==> config.mk <==
export PLATFORM = ihp-sg13g2
export DESIGN_NAME = rca_bist
export DESIGN_NICKNAME = d
export VERILOG_FILES = /design/src/rtl/rca_bist.sv
export SDC_FILE = /design/constraint.sdc
export NUM_CORES = 1
export LEC_CHECK = 0
export BUFFER_PORTS_ARGS = -buffer_cell sg13g2_buf_2
export CORE_ASPECT_RATIO = 1.75
export CORE_MARGIN = 20
export CORE_UTILIZATION = 30
export CTS_CLUSTER_SIZE = 7
export DETAILED_ROUTE_END_ITERATION = 12
export GPL_TIMING_DRIVEN = 0
export RECOVER_POWER = 25
export SETUP_SLACK_MARGIN = 0.5
export SLEW_MARGIN = 40
export SYNTH_ARGS = -nofsm -noshare
export SYNTH_HDL_FRONTEND = slang
export SYNTH_SLANG_ARGS = --single-unit
==> constraint.sdc <==
create_clock -name clk -period 2.4 [get_ports clk]
set_input_delay 0.24 -clock clk [delete_from_list [all_inputs] [get_ports clk]]
set_output_delay 0.24 -clock clk [all_outputs]
set_load 0.005 [all_outputs]
==> src/rtl/rca_bist.sv <==
// rca_bist: exhaustive self-test engine for a WIDTH-bit ripple-carry adder.
// Optional build macro RCA_BIST_STOP_ON_FAIL_EN ends the sweep at the first mismatch.
module rca_bist #(
  parameter int WIDTH = 4
) (
  input  logic                 clk,
  input  logic                 rst_n,
  input  logic                 start,
  output logic [WIDTH-1:0]     a_out,
  output logic [WIDTH-1:0]     b_out,
  output logic                 cin_out,
  input  logic [WIDTH-1:0]     sum_in,
  input  logic                 cout_in,
  output logic                 busy,
  output logic                 done,
  output logic                 pass,
  output logic [15:0]          err_count,
  output logic [2*WIDTH:0]     first_fail
);

  localparam int VW = 2*WIDTH + 1;
  localparam logic [VW-1:0] VLast = {VW{1'b1}};

`ifdef RCA_BIST_STOP_ON_FAIL_EN
  localparam bit StopOnFail = 1'b1;
`else
  localparam bit StopOnFail = 1'b0;
`endif

  typedef enum logic [1:0] {
    IDLE  = 2'd0,
    DRIVE = 2'd1,
    CHECK = 2'd2,
    DONE  = 2'd3
  } state_t;

  state_t          state_q;
  logic [VW-1:0]   vec_q;
  logic [15:0]     errCount_q;
  logic [15:0]     errCount_d;
  logic [VW-1:0]   firstFail_q;
  logic            pass_q;
  logic            busy_q;
  logic            done_q;

  logic [WIDTH:0]  golden;
  logic            mismatch;

  // The adder under test sees the held vector, so the response is compared
  // against the golden sum of the same vector one cycle after it settles.
  always_comb begin
    golden   = {1'b0, vec_q[2*WIDTH-1:WIDTH]} + {1'b0, vec_q[WIDTH-1:0]}
             + {{WIDTH{1'b0}}, vec_q[2*WIDTH]};
    mismatch = ({cout_in, sum_in} != golden);
    errCount_d = (errCount_q == 16'hFFFF) ? errCount_q : errCount_q + 16'd1;
  end

  always_ff @(posedge clk or negedge rst_n) begin
    if (!rst_n) begin
      state_q     <= IDLE;
      vec_q       <= '0;
      errCount_q  <= '0;
      firstFail_q <= '0;
      pass_q      <= 1'b0;
      busy_q      <= 1'b0;
      done_q      <= 1'b0;
    end else begin
      case (state_q)
        IDLE, DONE: begin
          if (start) begin
            state_q     <= DRIVE;
            vec_q       <= '0;
            errCount_q  <= '0;
            firstFail_q <= '0;
            pass_q      <= 1'b1;
            busy_q      <= 1'b1;
            done_q      <= 1'b0;
          end
        end
        DRIVE: begin
          state_q <= CHECK;
        end
        CHECK: begin
          if (mismatch) begin
            errCount_q <= errCount_d;
            pass_q     <= 1'b0;
            // A zero count means no earlier mismatch; saturation never wraps back to zero.
            if (errCount_q == 16'd0) begin
              firstFail_q <= vec_q;
            end
          end
          if (vec_q == VLast || (StopOnFail && mismatch)) begin
            state_q <= DONE;
            busy_q  <= 1'b0;
            done_q  <= 1'b1;
          end else begin
            state_q <= DRIVE;
            vec_q   <= vec_q + 1'b1;
          end
        end
        default: begin
          state_q <= IDLE;
          busy_q  <= 1'b0;
          done_q  <= 1'b0;
        end
      endcase
    end
  end

  assign a_out      = vec_q[2*WIDTH-1:WIDTH];
  assign b_out      = vec_q[WIDTH-1:0];
  assign cin_out    = vec_q[2*WIDTH];
  assign busy       = busy_q;
  assign done       = done_q;
  assign pass       = pass_q;
  assign err_count  = errCount_q;
  assign first_fail = firstFail_q;

endmodule

==> ihp-sg13g2_excerpts/config.mk <==
# From ihp-sg13g2/config.mk (excerpt)
# The design's config.mk overrides what is set with ?=.
export DONT_USE_CELLS += \
sg13g2_lgcp_1 \
sg13g2_sighold \
sg13g2_slgcp_1 \
sg13g2_dfrbp_2
export IO_PLACER_V ?= Metal2
export IO_PLACER_H ?= Metal3
export CORE_MARGIN ?= 17.5
export PLACE_DENSITY ?= 0.65
export MIN_ROUTING_LAYER    ?= Metal2
export MAX_ROUTING_LAYER    ?= Metal5
==> ihp-sg13g2_excerpts/tech.lef <==
# From ihp-sg13g2/lef/sg13g2_tech.lef (excerpt)
LAYER Metal2
  TYPE ROUTING ;
  DIRECTION VERTICAL ;
  PITCH 0.48 ;
  WIDTH 0.20 ;
END Metal2
LAYER Metal3
  TYPE ROUTING ;
  DIRECTION HORIZONTAL ;
  PITCH 0.42 ;
  WIDTH 0.20 ;
END Metal3
LAYER Metal4
  TYPE ROUTING ;
  DIRECTION VERTICAL ;
  PITCH 0.48 ;
  WIDTH 0.20 ;
END Metal4
LAYER Metal5
  TYPE ROUTING ;
  DIRECTION HORIZONTAL ;
  PITCH 0.42 ;
  WIDTH 0.20 ;
END Metal5
# From ihp-sg13g2/lef/sg13g2_stdcell.lef (excerpt)
SITE CoreSite
  CLASS CORE ;
  SIZE 0.48 BY 3.78 ;
END CoreSite
==> ihp-sg13g2_excerpts/setRC.tcl <==
# From ihp-sg13g2/setRC.tcl (excerpt)
# Resistance in kohm and capacitance in pF, per um of wire. Final timing uses extracted values instead.
set_layer_rc -layer Metal2 -resistance 2.53519E-03 -capacitance 1.69121E-04
set_layer_rc -layer Metal3 -resistance 1.54329E-03 -capacitance 1.82832E-04
set_layer_rc -layer Metal4 -resistance 6.31424E-04 -capacitance 1.66454E-04
set_layer_rc -layer Metal5 -resistance 6.84051E-04 -capacitance 8.57431E-05
set_wire_rc -signal -resistance 2.07259E-03 -capacitance 1.73072E-04
set_wire_rc -clock -resistance 2.48603E-03 -capacitance 1.44812E-04
==> ihp-sg13g2_excerpts/cells.lib <==
/* An excerpt, not the whole library; the values are those that the flow read. It holds, for a
   selection of cell families, the type with the most instances after synthesis of the first run. It
   also covers part of the worst setup path after synthesis of the first run. Delay tables are given
   for some arcs of that path, cut to the rows and columns near its slews and loads. Of an arc's
   conditions, only those that set its delay on the path are kept. Everything else is left out. */
/* ihp-sg13g2/lib/sg13g2_stdcell_typ_1p20V_25C.lib */
library (sg13g2_stdcell_typ_1p20V_25C) {
  delay_model : table_lookup;
  capacitive_load_unit (1,pf);
  leakage_power_unit : "1pW";
  time_unit : "1ns";
  voltage_unit : "1V";
  nom_temperature : 25;
  nom_voltage : 1.2;
  operating_conditions (sg13g2_stdcell_typ_1p20V_25C) {
    process : 1;
    temperature : 25;
    voltage : 1.2;
  }
  lu_table_template (TIMING_DELAY_7x7ds1) {
    variable_1 : input_net_transition;
    variable_2 : total_output_net_capacitance;
  }
  cell (sg13g2_a21oi_1) {
    area : 9.072;
    cell_leakage_power : 114.477;
    pin (Y) {
      direction : "output";
      function : "!((A1*A2)+B1)";
    }
    pin (A1) {
      direction : "input";
      capacitance : 0.00301392;
      rise_capacitance : 0.00298592;
      fall_capacitance : 0.00304192;
    }
    pin (A2) {
      direction : "input";
      capacitance : 0.00304949;
      rise_capacitance : 0.00309582;
      fall_capacitance : 0.00300316;
    }
    pin (B1) {
      direction : "input";
      capacitance : 0.00287829;
      rise_capacitance : 0.0029488;
      fall_capacitance : 0.00280779;
    }
  }
  cell (sg13g2_buf_4) {
    area : 14.5152;
    pin (X) {
      direction : "output";
      function : "A";
      timing () {
        related_pin : "A";
        timing_sense : positive_unate;
        timing_type : combinational;
        cell_fall (TIMING_DELAY_7x7ds1) {
          index_1 ("0.0186, 0.0966");
          index_2 ("0.001, 0.0936, 0.156");
          values ( \
            "0.0624446, 0.126646, 0.162059", \
            "0.0998451, 0.165055, 0.200625" \
          );
        }
      }
    }
    pin (A) {
      direction : "input";
      capacitance : 0.00370215;
      rise_capacitance : 0.0038592;
      fall_capacitance : 0.00354511;
    }
  }
  cell (sg13g2_dfrbpq_1) {
    area : 48.9888;
    cell_leakage_power : 510.516;
    pin (Q) {
      direction : "output";
      function : "IQ";
    }
    pin (CLK) {
      direction : "input";
      capacitance : 0.00276968;
      rise_capacitance : 0.00296935;
      fall_capacitance : 0.00253673;
    }
    pin (D) {
      direction : "input";
      capacitance : 0.00141962;
      rise_capacitance : 0.00140953;
      fall_capacitance : 0.00142972;
    }
    pin (RESET_B) {
      direction : "input";
      capacitance : 0.00508666;
      rise_capacitance : 0.00509659;
      fall_capacitance : 0.00507838;
    }
    ff (IQ,IQN) {
      clear : "RESET_B'";
      clocked_on : "CLK";
      next_state : "D";
    }
  }
  cell (sg13g2_nand2_1) {
    area : 7.2576;
    cell_leakage_power : 81.2456;
    pin (Y) {
      direction : "output";
      function : "!(A*B)";
    }
    pin (A) {
      direction : "input";
      capacitance : 0.00288593;
      rise_capacitance : 0.00292764;
      fall_capacitance : 0.00284422;
    }
    pin (B) {
      direction : "input";
      capacitance : 0.00297812;
      rise_capacitance : 0.00309603;
      fall_capacitance : 0.0028602;
    }
  }
  cell (sg13g2_nor2_1) {
    area : 7.2576;
    cell_leakage_power : 82.9235;
    pin (Y) {
      direction : "output";
      function : "!(A+B)";
    }
    pin (A) {
      direction : "input";
      capacitance : 0.00304068;
      rise_capacitance : 0.00301218;
      fall_capacitance : 0.00306918;
    }
    pin (B) {
      direction : "input";
      capacitance : 0.00291906;
      rise_capacitance : 0.00299277;
      fall_capacitance : 0.00284534;
    }
  }
  cell (sg13g2_nor3_2) {
    area : 16.3296;
    pin (Y) {
      direction : "output";
      function : "!(A+B+C)";
      timing () {
        related_pin : "A";
        timing_sense : negative_unate;
        timing_type : combinational;
        cell_rise (TIMING_DELAY_7x7ds1) {
          index_1 ("0.0186, 0.0966");
          index_2 ("0.001, 0.0468, 0.078");
          values ( \
            "0.0698204, 0.274513, 0.411829", \
            "0.0948904, 0.301871, 0.439684" \
          );
        }
      }
    }
    pin (A) {
      direction : "input";
      capacitance : 0.00575969;
      rise_capacitance : 0.00569391;
      fall_capacitance : 0.00582547;
    }
    pin (B) {
      direction : "input";
      capacitance : 0.0057518;
      rise_capacitance : 0.00575015;
      fall_capacitance : 0.00575344;
    }
    pin (C) {
      direction : "input";
      capacitance : 0.00557185;
      rise_capacitance : 0.00574315;
      fall_capacitance : 0.00540054;
    }
  }
  cell (sg13g2_o21ai_1) {
    area : 9.072;
    cell_leakage_power : 126.64;
    pin (Y) {
      direction : "output";
      function : "!((A1+A2)*B1)";
    }
    pin (A1) {
      direction : "input";
      capacitance : 0.00337155;
      rise_capacitance : 0.00346418;
      fall_capacitance : 0.00327892;
    }
    pin (A2) {
      direction : "input";
      capacitance : 0.0033406;
      rise_capacitance : 0.00352754;
      fall_capacitance : 0.00315366;
    }
    pin (B1) {
      direction : "input";
      capacitance : 0.00320963;
      rise_capacitance : 0.00329962;
      fall_capacitance : 0.00311964;
    }
  }
  cell (sg13g2_or4_1) {
    area : 14.5152;
    pin (X) {
      direction : "output";
      function : "(A+B+C+D)";
      timing () {
        related_pin : "B";
        timing_sense : positive_unate;
        timing_type : combinational;
        cell_fall (TIMING_DELAY_7x7ds1) {
          index_1 ("0.0186, 0.0966");
          index_2 ("0.001, 0.0234, 0.039");
          values ( \
            "0.181325, 0.268258, 0.309495", \
            "0.207851, 0.294941, 0.336359" \
          );
        }
      }
    }
    pin (A) {
      direction : "input";
      capacitance : 0.00258785;
      rise_capacitance : 0.00260102;
      fall_capacitance : 0.00257468;
    }
    pin (B) {
      direction : "input";
      capacitance : 0.00249715;
      rise_capacitance : 0.00253225;
      fall_capacitance : 0.00246206;
    }
    pin (C) {
      direction : "input";
      capacitance : 0.00246439;
      rise_capacitance : 0.00251537;
      fall_capacitance : 0.00241342;
    }
    pin (D) {
      direction : "input";
      capacitance : 0.00238229;
      rise_capacitance : 0.00248657;
      fall_capacitance : 0.00227801;
    }
  }
  cell (sg13g2_xor2_1) {
    area : 14.5152;
    pin (X) {
      direction : "output";
      function : "(A^B)";
      timing () {
        related_pin : "B";
        timing_sense : positive_unate;
        timing_type : combinational;
        when : "!A";
        cell_fall (TIMING_DELAY_7x7ds1) {
          index_1 ("0.0186, 0.0966");
          index_2 ("0.001, 0.0234");
          values ( \
            "0.0809645, 0.141876", \
            "0.112178, 0.174534" \
          );
        }
      }
    }
    pin (A) {
      direction : "input";
      capacitance : 0.00574527;
      rise_capacitance : 0.00581365;
      fall_capacitance : 0.00567688;
    }
    pin (B) {
      direction : "input";
      capacitance : 0.00513561;
      rise_capacitance : 0.00521677;
      fall_capacitance : 0.00505445;
    }
  }
}
# Word-level counts from Yosys, hierarchy flattened

Index checks and enable logic that the tools add are counted.

Add/sub/neg operators: 4
Eq/ne operators: 12
Multiplexer cells: 21
Reduce and logical (&&, ||, !) cells: 9

Operator list:

| cell                    | number |
|---|---|
| $mux W16                | 3 |
| $mux W9                 | 4 |
| $pmux W9 S2             | 2 |
| $pmux W16 S2            | 1 |
| $add A16 B1 Y16 const B | 1 |
| $eq A16 B16 Y1 const B  | 1 |
| $logic_not A16 Y1       | 1 |
| $ne A2 B2 Y1 const B    | 6 |
| $add A9 B1 Y9 const B   | 1 |
| $eq A9 B9 Y1 const B    | 1 |
| $reduce_and A3 Y1       | 3 |
| $reduce_and A4 Y1       | 2 |
| $pmux W1 S2             | 3 |
| $pmux W2 S3             | 1 |
| $add A4 B4 Y5           | 1 |
| $add A5 B1 Y5           | 1 |
| $mux W1                 | 5 |
| $ne A5 B5 Y1            | 1 |
| $eq A2 B2 Y1 const B    | 2 |
| $mux W2                 | 2 |
| $eq A2 B1 Y1 const B    | 1 |
| $logic_not A2 Y1        | 1 |
| $reduce_bool A2 Y1      | 1 |
| $reduce_or A2 Y1        | 1 |

Register bits after elaboration: 39
Input port bits: 8
Output and inout bits: 37
Word-level logic and storage cells: 53

# Logic depth before layout (Yosys ltp)

Gate-level depths: netlist of the first run.

Word-level depth: 5
Depth in mapped cells: 10
Mapped depth without buffers: 8

# Worst setup path after synthesis of the first run

OpenSTA, ideal clock, no wires.

Path kind: register -> register
Start: register vec_q[5]
End: register firstFail_q[0], in the netlist first_fail[0]
Setup time: 118 ps
Arrival: 1,364 ps
Required time: 2,282 ps
Setup slack: 918 ps
Stages on the path, launching flop included: 11
Path buffers: 2
Period minus slack after synthesis: 1,482 ps
Cells stage by stage: dfrbpq_1 -> buf_16 -> nor2_2 -> nor3_2 -> nor4_1 -> or4_1 -> xor2_1 -> and2_1 -> buf_4 -> nor3_2 -> a21o_1

Word-level cells in the longest chain between the ends: 5

RTL lines:

| element                            | RTL line | RTL |
|---|---|---|
| start: declaration                 | 38       | `logic [VW-1:0] vec_q;` |
| start signal: assignment           | 98       | `vec_q <= vec_q + 1'b1;` |
| $add A4 B4 Y5                      | 52       | `golden = {1'b0, vec_q[2*WIDTH-1:WIDTH]} + {1'b0, vec_q[WIDTH-1:0]}` |
| $add A5 B1 Y5                      | 53       | `+ {{WIDTH{1'b0}}, vec_q[2*WIDTH]};` |
| $ne A5 B5 Y1                       | 54       | `mismatch = ({cout_in, sum_in} != golden);` |
| $ne A2 B2 Y1 (no source line)      | n/a      |  |
| $reduce_and A4 Y1 (no source line) | n/a      |  |
| end signal: assignment             | 89       | `firstFail_q <= vec_q;` |
| end: declaration                   | 41       | `logic [VW-1:0] firstFail_q;` |

Every way passes these cells.
A chain may end at the register's enable or synchronous reset.

# Worst setup path in the final report of the first run

Start: register vec_q[1]
End: register errCount_q[9], in the netlist err_count[9]

Word-level cells in the longest chain between the ends: 5

RTL lines:

| element                            | RTL line | RTL |
|---|---|---|
| $add A4 B4 Y5                      | 52       |  |
| $add A5 B1 Y5                      | 53       |  |
| $ne A5 B5 Y1                       | 54       |  |
| $ne A2 B2 Y1 (no source line)      | n/a      |  |
| $reduce_and A4 Y1 (no source line) | n/a      |  |
| end signal: assignment             | 85       | `errCount_q <= errCount_d;` |
| end: declaration                   | 39       | `logic [15:0] errCount_q;` |

Every way passes these cells.

# Use of the excerpt's cells after synthesis of the first run

Cells by type:

| cell type        | number | total area (sq um) |
|---|---|---|
| dfrbpq_1         | 39     | 1,910.6 |
| a21oi_1          | 23     | 208.7 |
| o21ai_1          | 16     | 145.2 |
| nand2_1          | 16     | 116.1 |
| nor2_1           | 15     | 108.9 |
| xor2_1           | 7      | 101.6 |
| nor3_2           | 2      | 32.7 |
| buf_4            | 2      | 29.0 |
| or4_1            | 1      | 14.5 |
| other types (26) | 131    | 1,473.2 |
| total            | 252    | 4,140.3 |

# Cell delays on the worst setup path before layout of the first run

OpenSTA, ideal clock, no wires.

Path kind: register -> register
Clock arrival at the launching flip-flop: 0.0000 ns

Arcs:

| cell type | pins   | transitions | input slew (ns) | fanout | output load (pF) | cell delay (ns) | output arrival (ns) |
|---|---|---|---|---|---|---|---|
| dfrbpq_1  | CLK->Q | rise->rise  | 0.0000          | 2      | 0.0223           | 0.2094          | 0.2094 |
| buf_16    | A->X   | rise->rise  | 0.0990          | 8      | 0.0314           | 0.1005          | 0.3099 |
| nor2_2    | A->Y   | rise->fall  | 0.0255          | 2      | 0.0087           | 0.0357          | 0.3456 |
| nor3_2    | A->Y   | fall->rise  | 0.0257          | 4      | 0.0119           | 0.1210          | 0.4666 |
| nor4_1    | C->Y   | rise->fall  | 0.1142          | 1      | 0.0025           | 0.0678          | 0.5344 |
| or4_1     | B->X   | fall->fall  | 0.0407          | 1      | 0.0050           | 0.2046          | 0.7390 |
| xor2_1    | B->X   | fall->fall  | 0.0487          | 4      | 0.0142           | 0.1293          | 0.8683 |
| and2_1    | B->X   | fall->fall  | 0.1036          | 1      | 0.0036           | 0.1061          | 0.9744 |
| buf_4     | A->X   | fall->fall  | 0.0250          | 6      | 0.0202           | 0.0788          | 1.0532 |
| nor3_2    | C->Y   | fall->rise  | 0.0306          | 9      | 0.0257           | 0.1620          | 1.2151 |
| a21o_1    | A2->X  | rise->rise  | 0.1976          | 1      | 0.0014           | 0.1490          | 1.3642 |

Arrival: 1.3642 ns
Required time: 2.2825 ns
Setup slack: 0.9183 ns

==> results.md, run 1 <==
- The global routing Metal4 resource utilization is 0.1077%.
- The cell type with the highest occurrence count on the critical path is sg13g2_buf_2.
- The total detailed-routing wirelength is 9238 um.
- The minimum period implied by the final worst setup slack is 1.750 ns.
- Final hold analysis gives a worst-case slack of between 0.2 and 0.3 ns.
- The flow ran to the end, and the final reports show no timing, DRC or antenna violations.
- The count of buffers added on input and output ports is 44.
- The level count of the clock H-tree is 3.
- Global routing used ~14% of the available Metal2 tracks.
- Once the floorplan was initialized, standard cells occupied 31.01% of the core.
- The Metal3 capacity usage during global routing is 7.491%.
- The cell area after synthesis is 4140 um^2.
- For this block, the initial DRC count from the detailed router was 108.
- The arrival time at the worst endpoint is 1.79 ns.
- The sequential share of the synthesized area is 46.14%.
- In the final timing run, aggregate negative setup slack is 0 ns.
- In the final layout, the share of cells above drive strength 1 is 19.44%.
- After clock tree synthesis, the clock-pin slew on the worst setup and hold paths is ~0.030 ns.
- The clock net in this run drives a total of 39 sinks.
- The top cell type by area accounts for 46.14% of the synthesized area.
- The worst setup path is launched from a flop.
- Entering global routing, the biggest net connects 9 pins.
- The leakage power figure is 550.7 nW.
- The netlist uses 35 different library cells.
- The remaining antenna violation count after routing is 0.
- On the final layout, the worst clock skew is slightly below 0.004 ns.
- The busiest metal layer after global routing is Metal2.
- The filler cells instantiated in the layout total 888.
- Along the worst path, the maximum fanout reaches 8.
- At the end of routability-driven placement, the weighted congestion stood at 0.4862.
- The CTS buffer count is 9.
- Across every metal layer, demand over resource in global routing totals 5.228%.
- The classification of the worst setup path is reg2reg.
- The core region is 13350 um^2.
- The signal on the critical path passes through buf_8, buf_2, nor2_2, nor3_2, nor4_1, or4_1, xor2_1, a21oi_2, buf_2, buf_2, nand3_1, o21ai_1.
- For this run, the top clock speed supported by timing is 571.4 MHz.
- The first-pass GRT wire length is around 14000 um.
- The total count of hold-check failures in the final report was 0.
- Data on the critical path is required at its endpoint by roughly 2.4 ns.
- After synthesis, the cell types taking the most area are sg13g2_dfrbpq_1 46%, sg13g2_a21o_1 5.5%, sg13g2_a21oi_1 5.0%.
- The clock tree root buffer cell is sg13g2_buf_8.
- The design draws 1.648 mW.
- The number of max-fanout violations in the final report is 0.
- The transition time at the pin with the least slew margin is 0.2613 ns.
- The biggest area contributor in the post-synthesis netlist is sg13g2_dfrbpq_1.
- By count the netlist is led by 39 x sg13g2_dfrbpq_1, 23 x sg13g2_a21oi_1, 18 x sg13g2_a21o_1.
- The row count is 40.
- The share of the clock period used by the worst path after layout is 72.92%.
- The number of remaining DRC errors is 0.
- Headroom to the max-slew limit came out at between 80% and 90%.
- The peak supply drop is 3.659 mV.
- The die area is between 20000 and 30000 um^2.
- The first detailed-routing pass took 4 iterations.
- Max-cap violations in this run came to 0.
- Power spread over the standard cell area amounts to between 300 and 400 nW/um^2.
- TritonCTS built the clock tree.
- 45 I/O pins were placed.
- From bottom edge to top edge, the die measures 195.4 um.
- The via-per-instance ratio is between 6 and 7.
- After synthesis, the mean cell area works out to 16.43 um^2.
- The total number of tap cells is 0.
- After synthesis the netlist holds a flip-flop and latch count of 39.
- The maximum buffer depth of the clock tree is 2.
- The count of vias placed by the detailed router is 2048.
- The capturing element type of the critical path is a flop.
- Detailed placement finished with a half-perimeter wire length of 7443 um.
- The synthesis warning total is 1.
- The latest clock arrival within the worst-skew pair is 0.17 ns.
- Global routing finished with a remaining overflow of 0.
- The net count of the finished layout is 333.
- The cell with the most instances after synthesis is sg13g2_dfrbpq_1.
- The routed wire length per instance is roughly 29 um.
- The horizontal die dimension is 128.8 um.
- The critical path's slowest cell is sg13g2_or4_1.
- After routing the design area is 4873 um^2.
- The cell count after synthesis is 252.
- The initial antenna violation count is 0.
- The total of endpoints with negative setup slack in the final report is 0.
- The primary flip-flop cell chosen by synthesis mapping is sg13g2_dfrbpq_1.
- The net count after synthesis is 260.
- Compared with the post-synthesis result, the final layout area differs by 17.70%.
- Summing all placed instances gives a cell area of 4656 um^2.
- The number of diodes is 0.
- The max-slew violation total from the final report is 0.
- Setup repair after global routing left no endpoint under its margin.
- The maximum cell stage delay along the critical path is 0.22 ns.
- The via count of the first global-routing pass was 2080.
- The tightest min-delay check is of the in2reg type.
## layout make-up
type	instances	area, um^2	area share (%)
buffer	13	232.2	4.765
clock inverter	1	5.443	0.1117
sequential	39	1911	39.20
inverter	14	76.20	1.564
timing repair buffer	62	515.3	10.57
multi-input combinational	186	1921	39.43
clock buffer	9	212.3	4.356
## layer usage
metal	up-vias	wire length, um
Metal1	1057	-
Metal2	934	4942
Metal3	57	3844
Metal4	0	451
Metal5	-	0
## state kept, by name (all words and copies together), names as in the netlist
| register | count |
|---|---|
| busy | 1 |
| done | 1 |
| err_count | 16 |
| first_fail | 9 |
| pass | 1 |
| state_q | 2 |
| vec_q | 9 |
## worst paths after layout
path | startpoint | slack, ns | endpoint | cells after the start
hold / removal | start | 0.29 | state_q[0] | 2
setup reg to reg | vec_q[1] | 0.65 | err_count[9] | 12
max in group asynchronous | rst_n | 1.44 | err_count[8] | 4
min in group asynchronous | rst_n | 0.41 | vec_q[7] | 2
hold reg to reg | done | 0.30 | done | 2
setup / recovery | vec_q[1] | 0.65 | err_count[9] | 12
## power by group
group / switching [mW] / internal, mW
Combinational: 0.0811 / 0.0864
Clock: 0.170 / 0.276
Sequential: 0.0729 / 0.961
Total: 0.323 / 1.32
## per-stage QoR
step	setup slack, ns	cells	util (%)
4_1_cts	0.5092	322	36.52
3_5_place_dp	0.4702	312	34.86
6_report	0.6500	324	36.49
5_1_grt	0.5022	324	36.49
2_1_floorplan	0.9183	252	-
3_3_place_gp	0.6802	296	33.99
## cells by family (layout without fill, tap and decap cells)
group / after synthesis / after routing / share of synthesized area, %
xor+xnor: 16 / 16 / 5.609
mux: 1 / 1 / 0.4382
buf+inv: 27 / 99 / 7.450
flops: 39 / 39 / 46.14
simple gates: 108 / 108 / 25.15
compound gates: 61 / 61 / 15.20
## worst max-delay path, delay by kind of cell, from the launching register on
kind,cells,cell delay [ns]
simple gates,5,0.61
flops,1,0.19
buf+inv,4,0.46
compound gates,2,0.22
xor+xnor,1,0.15
## repair_timing
item / in CTS / in global routing
setup buffers: 0 / 2
hold buffers: 0 / 0
pin swaps: 0 / 2
gates cloned: 0 / 0
setup endpoints to repair: 6 / 21
gates resized for setup: 2 / 4
endpoints found under the hold margin: 0 / 0
## cells in the final DEF, fill, tap and decap left out, types with 2 or more instances in the layout
master	count
sg13g2_or2_1	3
sg13g2_buf_4	2
sg13g2_xnor2_1	9
sg13g2_nor3_2	2
sg13g2_a21o_1	18
sg13g2_inv_1	15
sg13g2_dfrbpq_1	39
sg13g2_nand2b_1	5
sg13g2_buf_1	29
sg13g2_a21oi_1	23
sg13g2_nor3_1	4
sg13g2_nand4_1	5
sg13g2_nand2_1	16
sg13g2_and3_1	11
sg13g2_xor2_1	7
sg13g2_and2_1	10
sg13g2_nand3_1	12
sg13g2_buf_8	14
sg13g2_buf_2	38
sg13g2_o21ai_1	16
sg13g2_nor4_1	10
sg13g2_nor2_2	2
sg13g2_nor2_1	15
sg13g2_nor2b_1	6
sg13g2_a22oi_1	3
(Power assumes the default switching activity.)
==> run 2, diff against run 1 <==
==> constraint.sdc (replaced) <==
create_clock -name clk -period 1.5 [get_ports clk]
set_input_delay 0.15 -clock clk [delete_from_list [all_inputs] [get_ports clk]]
set_output_delay 0.15 -clock clk [all_outputs]
set_load 0.005 [all_outputs]
==> run 2 against run 1 <==
  * The run now ends with negative setup slack unresolved
  * Non-clock buffer count rose by 32
  * Count of clock-buffer cells in the layout rose by 5
  * Setup slack got worse by 0.82 ns
  * Routed wire length rose by 11%
  * Power rose by 66%
  * Sequential power rose by 61%
==> results.md, run 2 (synthesis gave the netlist of run 1 again) <==
- The power density relative to cell area is 486.9 nW/um^2 (+44%).
- The max-capacitance violation count is 0 (unchanged).
- The transition time at the pin with the least slew margin is 0.3032 ns (+0.04189 ns).
- The internal power summed over all cells was 2.175 mW (+64%).
- The total detailed-routing wirelength is 10210 um (+11%).
- The initial antenna violation count came to 0 (unchanged).
- The length of routed wiring on Metal2 came to 5487 um (+11%).
- The post-route clock skew is 0.003584 ns (-0.0003687 ns).
- The fraction of final layout cells with drive strength greater than 1 is 31.58% (+12 points).
- The logic depth of the worst setup path including buffers is 13 (+1).
- The worst hold path begins at start.
- The global-route usage over all layers is 5.654% (+0.43 points).
- The initial core utilization is 31.01% (unchanged).
- The horizontal die dimension is 128.8 um (unchanged).
- The data required time of the worst path is 1.55 ns (-0.89 ns).
- The total clock sinks is 39 (unchanged).
- The flow ran to the end, but the final reports show violations.
- The source of the critical timing path is vec_q[0].
- The post-layout instance count excluding filler cells is 361 (+11%).
- The via-per-instance ratio was 6.186 (-2.1%).
- The count of vias placed by the detailed router is 2233 (+9.0%).
- The CTS buffer count is 9 (unchanged).
- The max-slew violation total from the final report is 0 (unchanged).
- The library cell used most frequently in the layout, excluding fill and tap cells, is sg13g2_buf_2.
- The last weighted congestion value of the routability-driven placer is 0.5205 (+7.1%).
- The estimated wirelength of the detail-placed design is 7383 um (-0.81%).
- On the critical path the largest part of the delay comes from simple AND/OR/NAND/NOR gates.
- The checks that failed: negative setup slack.
- The routed wire length on Metal4 is 583 um (+29%).
- The CTS tree is built.
- The switching power total is 0.5610 mW (+73%).
- The switching share of power is 20.50% (+0.87 points).
- The leakage power figure is 524.2 nW (-4.8%).
- The number of violations reported at the end of detailed-routing iteration 0 is 134 (+24%).
- The power share of the clock group is 28.3% (+1.2 points).
- The number of cells traversed by the worst hold path came to 2 (unchanged).
- The total count of hold-check failures in the final report is 0 (unchanged).
- The first-pass GRT wire length is 15530 um (+7.7%).
- The routed wire length per instance is 28.29 um (-0.79%).
- The height of the chip came to 195.4 um (unchanged).
- The Metal3 routed wirelength is 4109 um (+6.9%).
- The minimum period implied by the final worst setup slack is 1.666 ns (-0.08388 ns).
- The post-CTS clock slew at the launch and capture registers of the worst setup and hold paths is 0.03 ns (about the same).
- The instance count after placement with tap cells included is 312 (unchanged).
- The worst hold path belongs to the class in2reg.
- The final core area utilization came to 42.08% (+5.6 points).
- The growth of design area from synthesis to finish is 35.71%.
- The total number of tap cells is 0 (unchanged).
- The combinational fraction of design power came to 11.2% (+1.0 points).
- In this run the critical register-to-register path is launched from vec_q[0].
- The number of buffers and inverters on the critical path was 5 (+1).
- The maximum cell stage delay along the critical path is 0.21 ns (about the same).
- The portion of total power attributed to sequential cells was 60.6% (-2.2 points).
- The row count is 40 (unchanged).
- The level count of the clock H-tree is 3 (unchanged).
- The total of endpoints with negative setup slack in the final report is 26 (+26).
- The number of input and output port buffers inserted is 44 (unchanged).
- The peak supply drop was 12.98 mV (+250%).
- The maximum buffer depth of the clock tree is 2 (unchanged).
- The number of diodes was 0 (unchanged).
- The number of remaining DRC errors is 0 (unchanged).
- The count of cells along the worst register-to-register path is 13 (+1).
- Traced cell by cell, the critical path runs through buf_8, a21oi_2, nor3_2, buf_1, buf_1, nor2_1, xnor2_1, and4_2, a21o_1, buf_8, buf_16, and3_1, a21o_1.
- The worst-case headroom to the max-slew limit is 87.91% (-1.7 points).
- The peak fanout along the critical path was 8 (unchanged).
- The via count of the first global-routing pass was 2173 (+4.5%).
- The number of max-fanout violations in the final report came to 0 (unchanged).
- The share of the clock period used by the worst path after layout is 111.1% (+38 points).
- The number of detailed-routing iterations run before antenna repair was 4 (unchanged).
- The core footprint is 13350 um^2 (unchanged).
- The critical path in this run is classified as reg2reg.
- The number of nets in the layout is 365 (+9.6%).
- The peak clock frequency supported by timing is 600.2 MHz (+5.0%).
- STA classifies the critical path startpoint as a flop.
- The aggregate global routing overflow came to 0 (unchanged).
- The flip-flop count of the largest register, all copies and words added is 16 (unchanged).
- The remaining antenna violation count after routing is 0 (unchanged).
- The pin count of the biggest net entering global routing is 9 (unchanged).
- The count of hold buffers inserted by post-cts repair is 0 (unchanged).
- The total I/O pin count came to 45 (unchanged).
- The worst setup slack for register-to-register paths is -0.17 ns (-0.82 ns).
- The arrival time at the worst endpoint is 1.71 ns (-0.08 ns).
- For this design, the slowest cell found on the critical path is sg13g2_dfrbpq_2.
- The clock tree root buffer cell is sg13g2_buf_8.
- Setup repair after global routing could not meet its margin everywhere.
- The setup slack of the critical path after layout came to -0.1661 ns (-0.8161 ns).
- The latest clock arrival within the worst-skew pair is 0.17 ns (about the same).
- STA classifies the critical path endpoint as a flop.
- In the layout the commonest cells are 48 x sg13g2_buf_2, 44 x sg13g2_buf_1, 34 x sg13g2_dfrbpq_1.
- The die area is 25170 um^2 (unchanged).
## run 2: power by group through the flow
stage | Combinational, mW | Sequential, mW | Clock, mW
finish | 0.306 | 1.66 | 0.773
global route | 0.336 | 1.67 | 0.840
CTS | 0.297 | 1.65 | 0.788
floorplan | 0.137 | 1.64 | 0
global placement | 0.276 | 1.66 | 0
detailed placement | 0.288 | 1.66 | 0
## run 2: through the flow
stage / TNS, ns / hold slack (ns) / instance area, um^2 / setup WS [ns] / power (mW)
finish: -3.099 / 0.1928 / 5619 / -0.1661 / 2.736
global placement: -1.555 / 0.2860 / 4610 / -0.1495 / 1.940
floorplan: 0 / 0.2470 / 4211 / 0.09241 / 1.775
global route: -5.331 / 0.1885 / 5619 / -0.2454 / 2.848
CTS: -1.613 / 0.1871 / 5494 / -0.1112 / 2.738
detailed placement: -9.327 / 0.2974 / 4727 / -0.4453 / 1.951
## run 2: path summary, 6_finish.rpt
check | to
worst max-delay path | first_fail[5]
worst min-delay path | state_q[0]
worst max register to register | first_fail[5]
worst min register to register | pass
max in group asynchronous | first_fail[7]
min in group asynchronous | err_count[9]
## run 2: final cells by class
type / count / area (um^2)
inverter: 14 / 76.20
multi-input combinational: 186 / 2048
buffer: 13 / 279.4
sequential: 39 / 1920
clock inverter: 1 / 5.443
timing repair buffer: 94 / 1041
clock buffer: 14 / 248.6
fill: 825 / 7735
## run 2: per-layer routing
metal,up-vias,share of wire (%),global-route usage (%)
Metal1,1127,-,-
Metal2,1030,54,15.31
Metal3,74,40,7.998
Metal4,2,5.7,0
Metal5,-,0.31,0
## run 2: repair_timing
action	in CTS	in global routing
endpoints found under the hold margin	0	0
setup endpoints to repair	38	38
pin swaps	32	10
gates resized for setup	51	5
setup buffers	22	12
==> run 3, diff against run 2 <==
--- a/config.mk
+++ b/config.mk
@@ -5,12 +5,13 @@
 export SDC_FILE = /design/constraint.sdc
 export NUM_CORES = 1
 export LEC_CHECK = 0
-export BUFFER_PORTS_ARGS = -buffer_cell sg13g2_buf_2
 export CORE_ASPECT_RATIO = 1.75
 export CORE_MARGIN = 20
 export CORE_UTILIZATION = 30
 export CTS_CLUSTER_SIZE = 7
 export DETAILED_ROUTE_END_ITERATION = 12
+export DONT_BUFFER_PORTS = 1
+export GPL_ROUTABILITY_DRIVEN = 1
 export GPL_TIMING_DRIVEN = 0
 export RECOVER_POWER = 25
 export SETUP_SLACK_MARGIN = 0.5
==> run 3 against run 2 <==
  * The run still ends with negative setup slack unresolved
  * Core utilization is 3.4 points lower
  * Clock skew about the same
  * Critical path depth shrank 3
  * Clock power rose by 2.8%
  * Combinational power down 40%
  * Die area stayed put
  * Sequential power hardly changed
  * Sequential share of layout area increased by 3.1 points
  * Highest routed layer is now Metal4
==> results.md, run 3 (synthesis gave the netlist of run 1 again) <==
- The global-route usage over all layers came to 5.260% (-0.39 points).
- The height of the chip was 195.4 um (unchanged).
- The CTS buffer count is 9 (unchanged).
- The peak fanout along the critical path came to 8 (unchanged).
- The number of input and output port buffers inserted came to 0 (-100%).
- The aggregate global routing overflow came to 0 (unchanged).
- The die area is 25170 um^2 (unchanged).
- Setup repair after global routing could not meet its margin everywhere.
- The total clock sinks is 39 (unchanged).
- The number of nets in the layout is 311 (-15%).
- The min-delay analysis places its worst path in the category in2async.
- The worst setup path is captured at a flop.
- Leaving out fill and tap cells, the most frequent cell in the layout is sg13g2_buf_1.
- The setup TNS after final layout came to -1.627 ns (+1.473 ns).
- The number of violations reported at the end of detailed-routing iteration 0 is 100 (-25%).
- The flow ran to the end, but the final reports show violations.
- The last weighted congestion value of the routability-driven placer is 0.5144 (-1.2%).
- The final core area utilization came to 38.64% (-3.4 points).
- The data required time of the worst path is 1.54 ns (about the same).
- The routed wire length per instance came to 31.07 um (+9.9%).
- The peak clock frequency supported by timing is 627.5 MHz (+4.5%).
- The max-capacitance violation count is 0 (unchanged).
- The worst register-to-register path begins at vec_q[4].
- The total I/O pin count is 45 (unchanged).
- The most critical setup path has its startpoint at vec_q[4].
- The initial core utilization is 31.01% (unchanged).
- TritonCTS built the clock tree.
- The peak supply drop came to 4.005 mV (-69%).
- The number of max-fanout violations in the final report is 0 (unchanged).
- The estimated wirelength of the detail-placed design came to 6666 um (-9.7%).
- The post-route clock skew came to 0.003595 ns (+0.00001100 ns).
- The pin count of the biggest net entering global routing came to 40 (+31).
- The number of detailed-routing iterations run before antenna repair is 4 (unchanged).
- The total of endpoints with negative setup slack in the final report was 25 (-3.8%).
- The worst-case headroom to the max-slew limit was 88.66% (+0.75 points).
- The critical path is of the reg2reg type.
- The via count of the first global-routing pass is 1992 (-8.3%).
- The length of routed wiring on Metal2 is 5374 um (-2.1%).
- The level count of the clock H-tree came to 3 (unchanged).
- The post-CTS clock slew at the launch and capture registers of the worst setup and hold paths is 0.03 ns (about the same).
- The routed wire length on Metal4 was 245 um (-58%).
- The via-per-instance ratio is 6.481 (+4.8%).
- The portion of total power attributed to sequential cells came to 63.2% (+2.6 points).
- The total count of hold-check failures in the final report is 0 (unchanged).
- The core footprint is 13350 um^2 (unchanged).
- The horizontal die dimension is 128.8 um (unchanged).
- The initial antenna violation count is 0 (unchanged).
- The number of diodes was 0 (unchanged).
- The number of remaining DRC errors is 0 (unchanged).
- The first-pass GRT wire length is 14360 um (-7.6%).
- The share of the clock period used by the worst path after layout was 106.3% (-4.8 points).
- The combinational fraction of design power came to 6.9% (-4.3 points).
- The switching power total was 0.5447 mW (-2.9%).
- The fraction of final layout cells with drive strength greater than 1 is 24.03% (-7.6 points).
- The row count is 40 (unchanged).
- The total detailed-routing wirelength was 9571 um (-6.3%).
- The max-slew violation total from the final report is 0 (unchanged).
- STA classifies the critical path startpoint as a flop.
- The minimum period implied by the final worst setup slack is 1.594 ns (-0.07235 ns).
- The power share of the clock group is 29.9% (+1.6 points).
- Leaving out fill and tap cells, the most frequent cells in the layout are 36 x sg13g2_buf_1, 33 x sg13g2_dfrbpq_1, 22 x sg13g2_buf_8.
- The post-layout total power came to 2.661 mW (-2.8%).
- The transition time at the pin with the least slew margin is 0.2844 ns (-0.01880 ns).
- The setup slack of the critical path after layout is -0.09375 ns (+0.07235 ns).
- The leakage power figure is 550.5 nW (+5.0%).
- The maximum buffer depth of the clock tree is 2 (unchanged).
- The final reports fail on negative setup slack.
- The Metal3 routed wirelength is 3951 um (-3.8%).
- The internal power summed over all cells is 2.115 mW (-2.7%).
- The flip-flop count of the largest register, all copies and words added is 16 (unchanged).
- The tree is rooted in a sg13g2_buf_8.
- The power density relative to cell area is 515.6 nW/um^2 (+5.9%).
- The arrival time at the worst endpoint is 1.64 ns (-0.07 ns).
- The total number of tap cells is 0 (unchanged).
- The switching share of power is 20.47% (-0.030 points).
- The latest clock arrival within the worst-skew pair was 0.17 ns (about the same).
- The remaining antenna violation count after routing is 0 (unchanged).
- The area growth from synthesis to layout is 24.63%.
- The count of vias placed by the detailed router is 1996 (-11%).
run 3: cell count changes in the layout (fill, tap and decap cells not counted):
cell,delta
sg13g2_a21oi_1,-7
sg13g2_nor4_1,+1
sg13g2_dfrbpq_1,-1
sg13g2_nor4_2,-1
sg13g2_buf_2,-44
sg13g2_nor2_1,+1
sg13g2_buf_1,-8
sg13g2_nor2b_2,-1
sg13g2_dfrbpq_2,+1
sg13g2_nor2_2,-1
sg13g2_buf_8,-1
sg13g2_nor2b_1,+1
sg13g2_a21oi_2,+7
run 3: final cells by class:
cell class / count / area, um^2
sequential: 39 / 1921
buffer: 13 / 279.4
inverter: 14 / 76.20
clock inverter: 1 / 5.443
clock buffer: 15 / 255.8
fill: 829 / 8194
timing repair buffer: 40 / 553.4
multi-input combinational: 186 / 2068
run 3: routing by layer:
layer   up-vias  track usage (%)  part of all wire [%]
Metal1     1029                -                     -
Metal2      924            13.83                    56
Metal3       43            7.664                    41
Metal4        0           0.1256                   2.6
Metal5        -                0                     0
run 3: repair_timing:
item,CTS,global route
gates resized for setup,46,12
setup buffers,28,2
hold buffers,0,0
setup endpoints to repair,38,38
pin swaps,23,8
run 3: power groups by stage:
stage	registers, mW	clock network [mW]	logic (mW)
after floorplan	1.64	0	0.137
after global placement	1.69	0	0.153
after detailed placement	1.69	0	0.156
after CTS	1.68	0.799	0.170
after global routing	1.70	0.845	0.207
final	1.68	0.795	0.185
run 3: path summary, 6_finish.rpt:
| kind | end | slack [ns] | depth (start not counted) |
|---|---|---|---|
| hold reg to reg | done | 0.32 | 2 |
| hold / removal | err_count[0] | 0.08 | 0 |
| setup reg to reg | err_count[9] | -0.09 | 10 |
| min in group clk | state_q[0] | 0.10 | 1 |
| setup / recovery | err_count[9] | -0.09 | 10 |
| max in group asynchronous | err_count[9] | 1.38 | 0 |
run 3: stage by stage:
step,setup WS [ns],std cells,area [um^2],hold WS (ns)
floorplan,0.09241,252,4211,0.2470
global placement,-0.1674,252,4211,0.2691
detailed placement,-0.4587,262,4284,0.2673
CTS,-0.1024,306,5088,0.07981
global route,-0.1782,308,5160,0.06751
finish,-0.09375,308,5160,0.07573
run 3: critical path: stages, from the launching register on:
cell             delay (ns)
sg13g2_dfrbpq_2        0.27
sg13g2_a21oi_2         0.09
sg13g2_nor3_2          0.16
sg13g2_nor4_1          0.09
sg13g2_or4_1           0.17
sg13g2_xor2_1          0.19
sg13g2_a21oi_2         0.16
sg13g2_buf_2           0.12
sg13g2_buf_8           0.08
sg13g2_a21o_1          0.10
sg13g2_o21ai_1         0.04
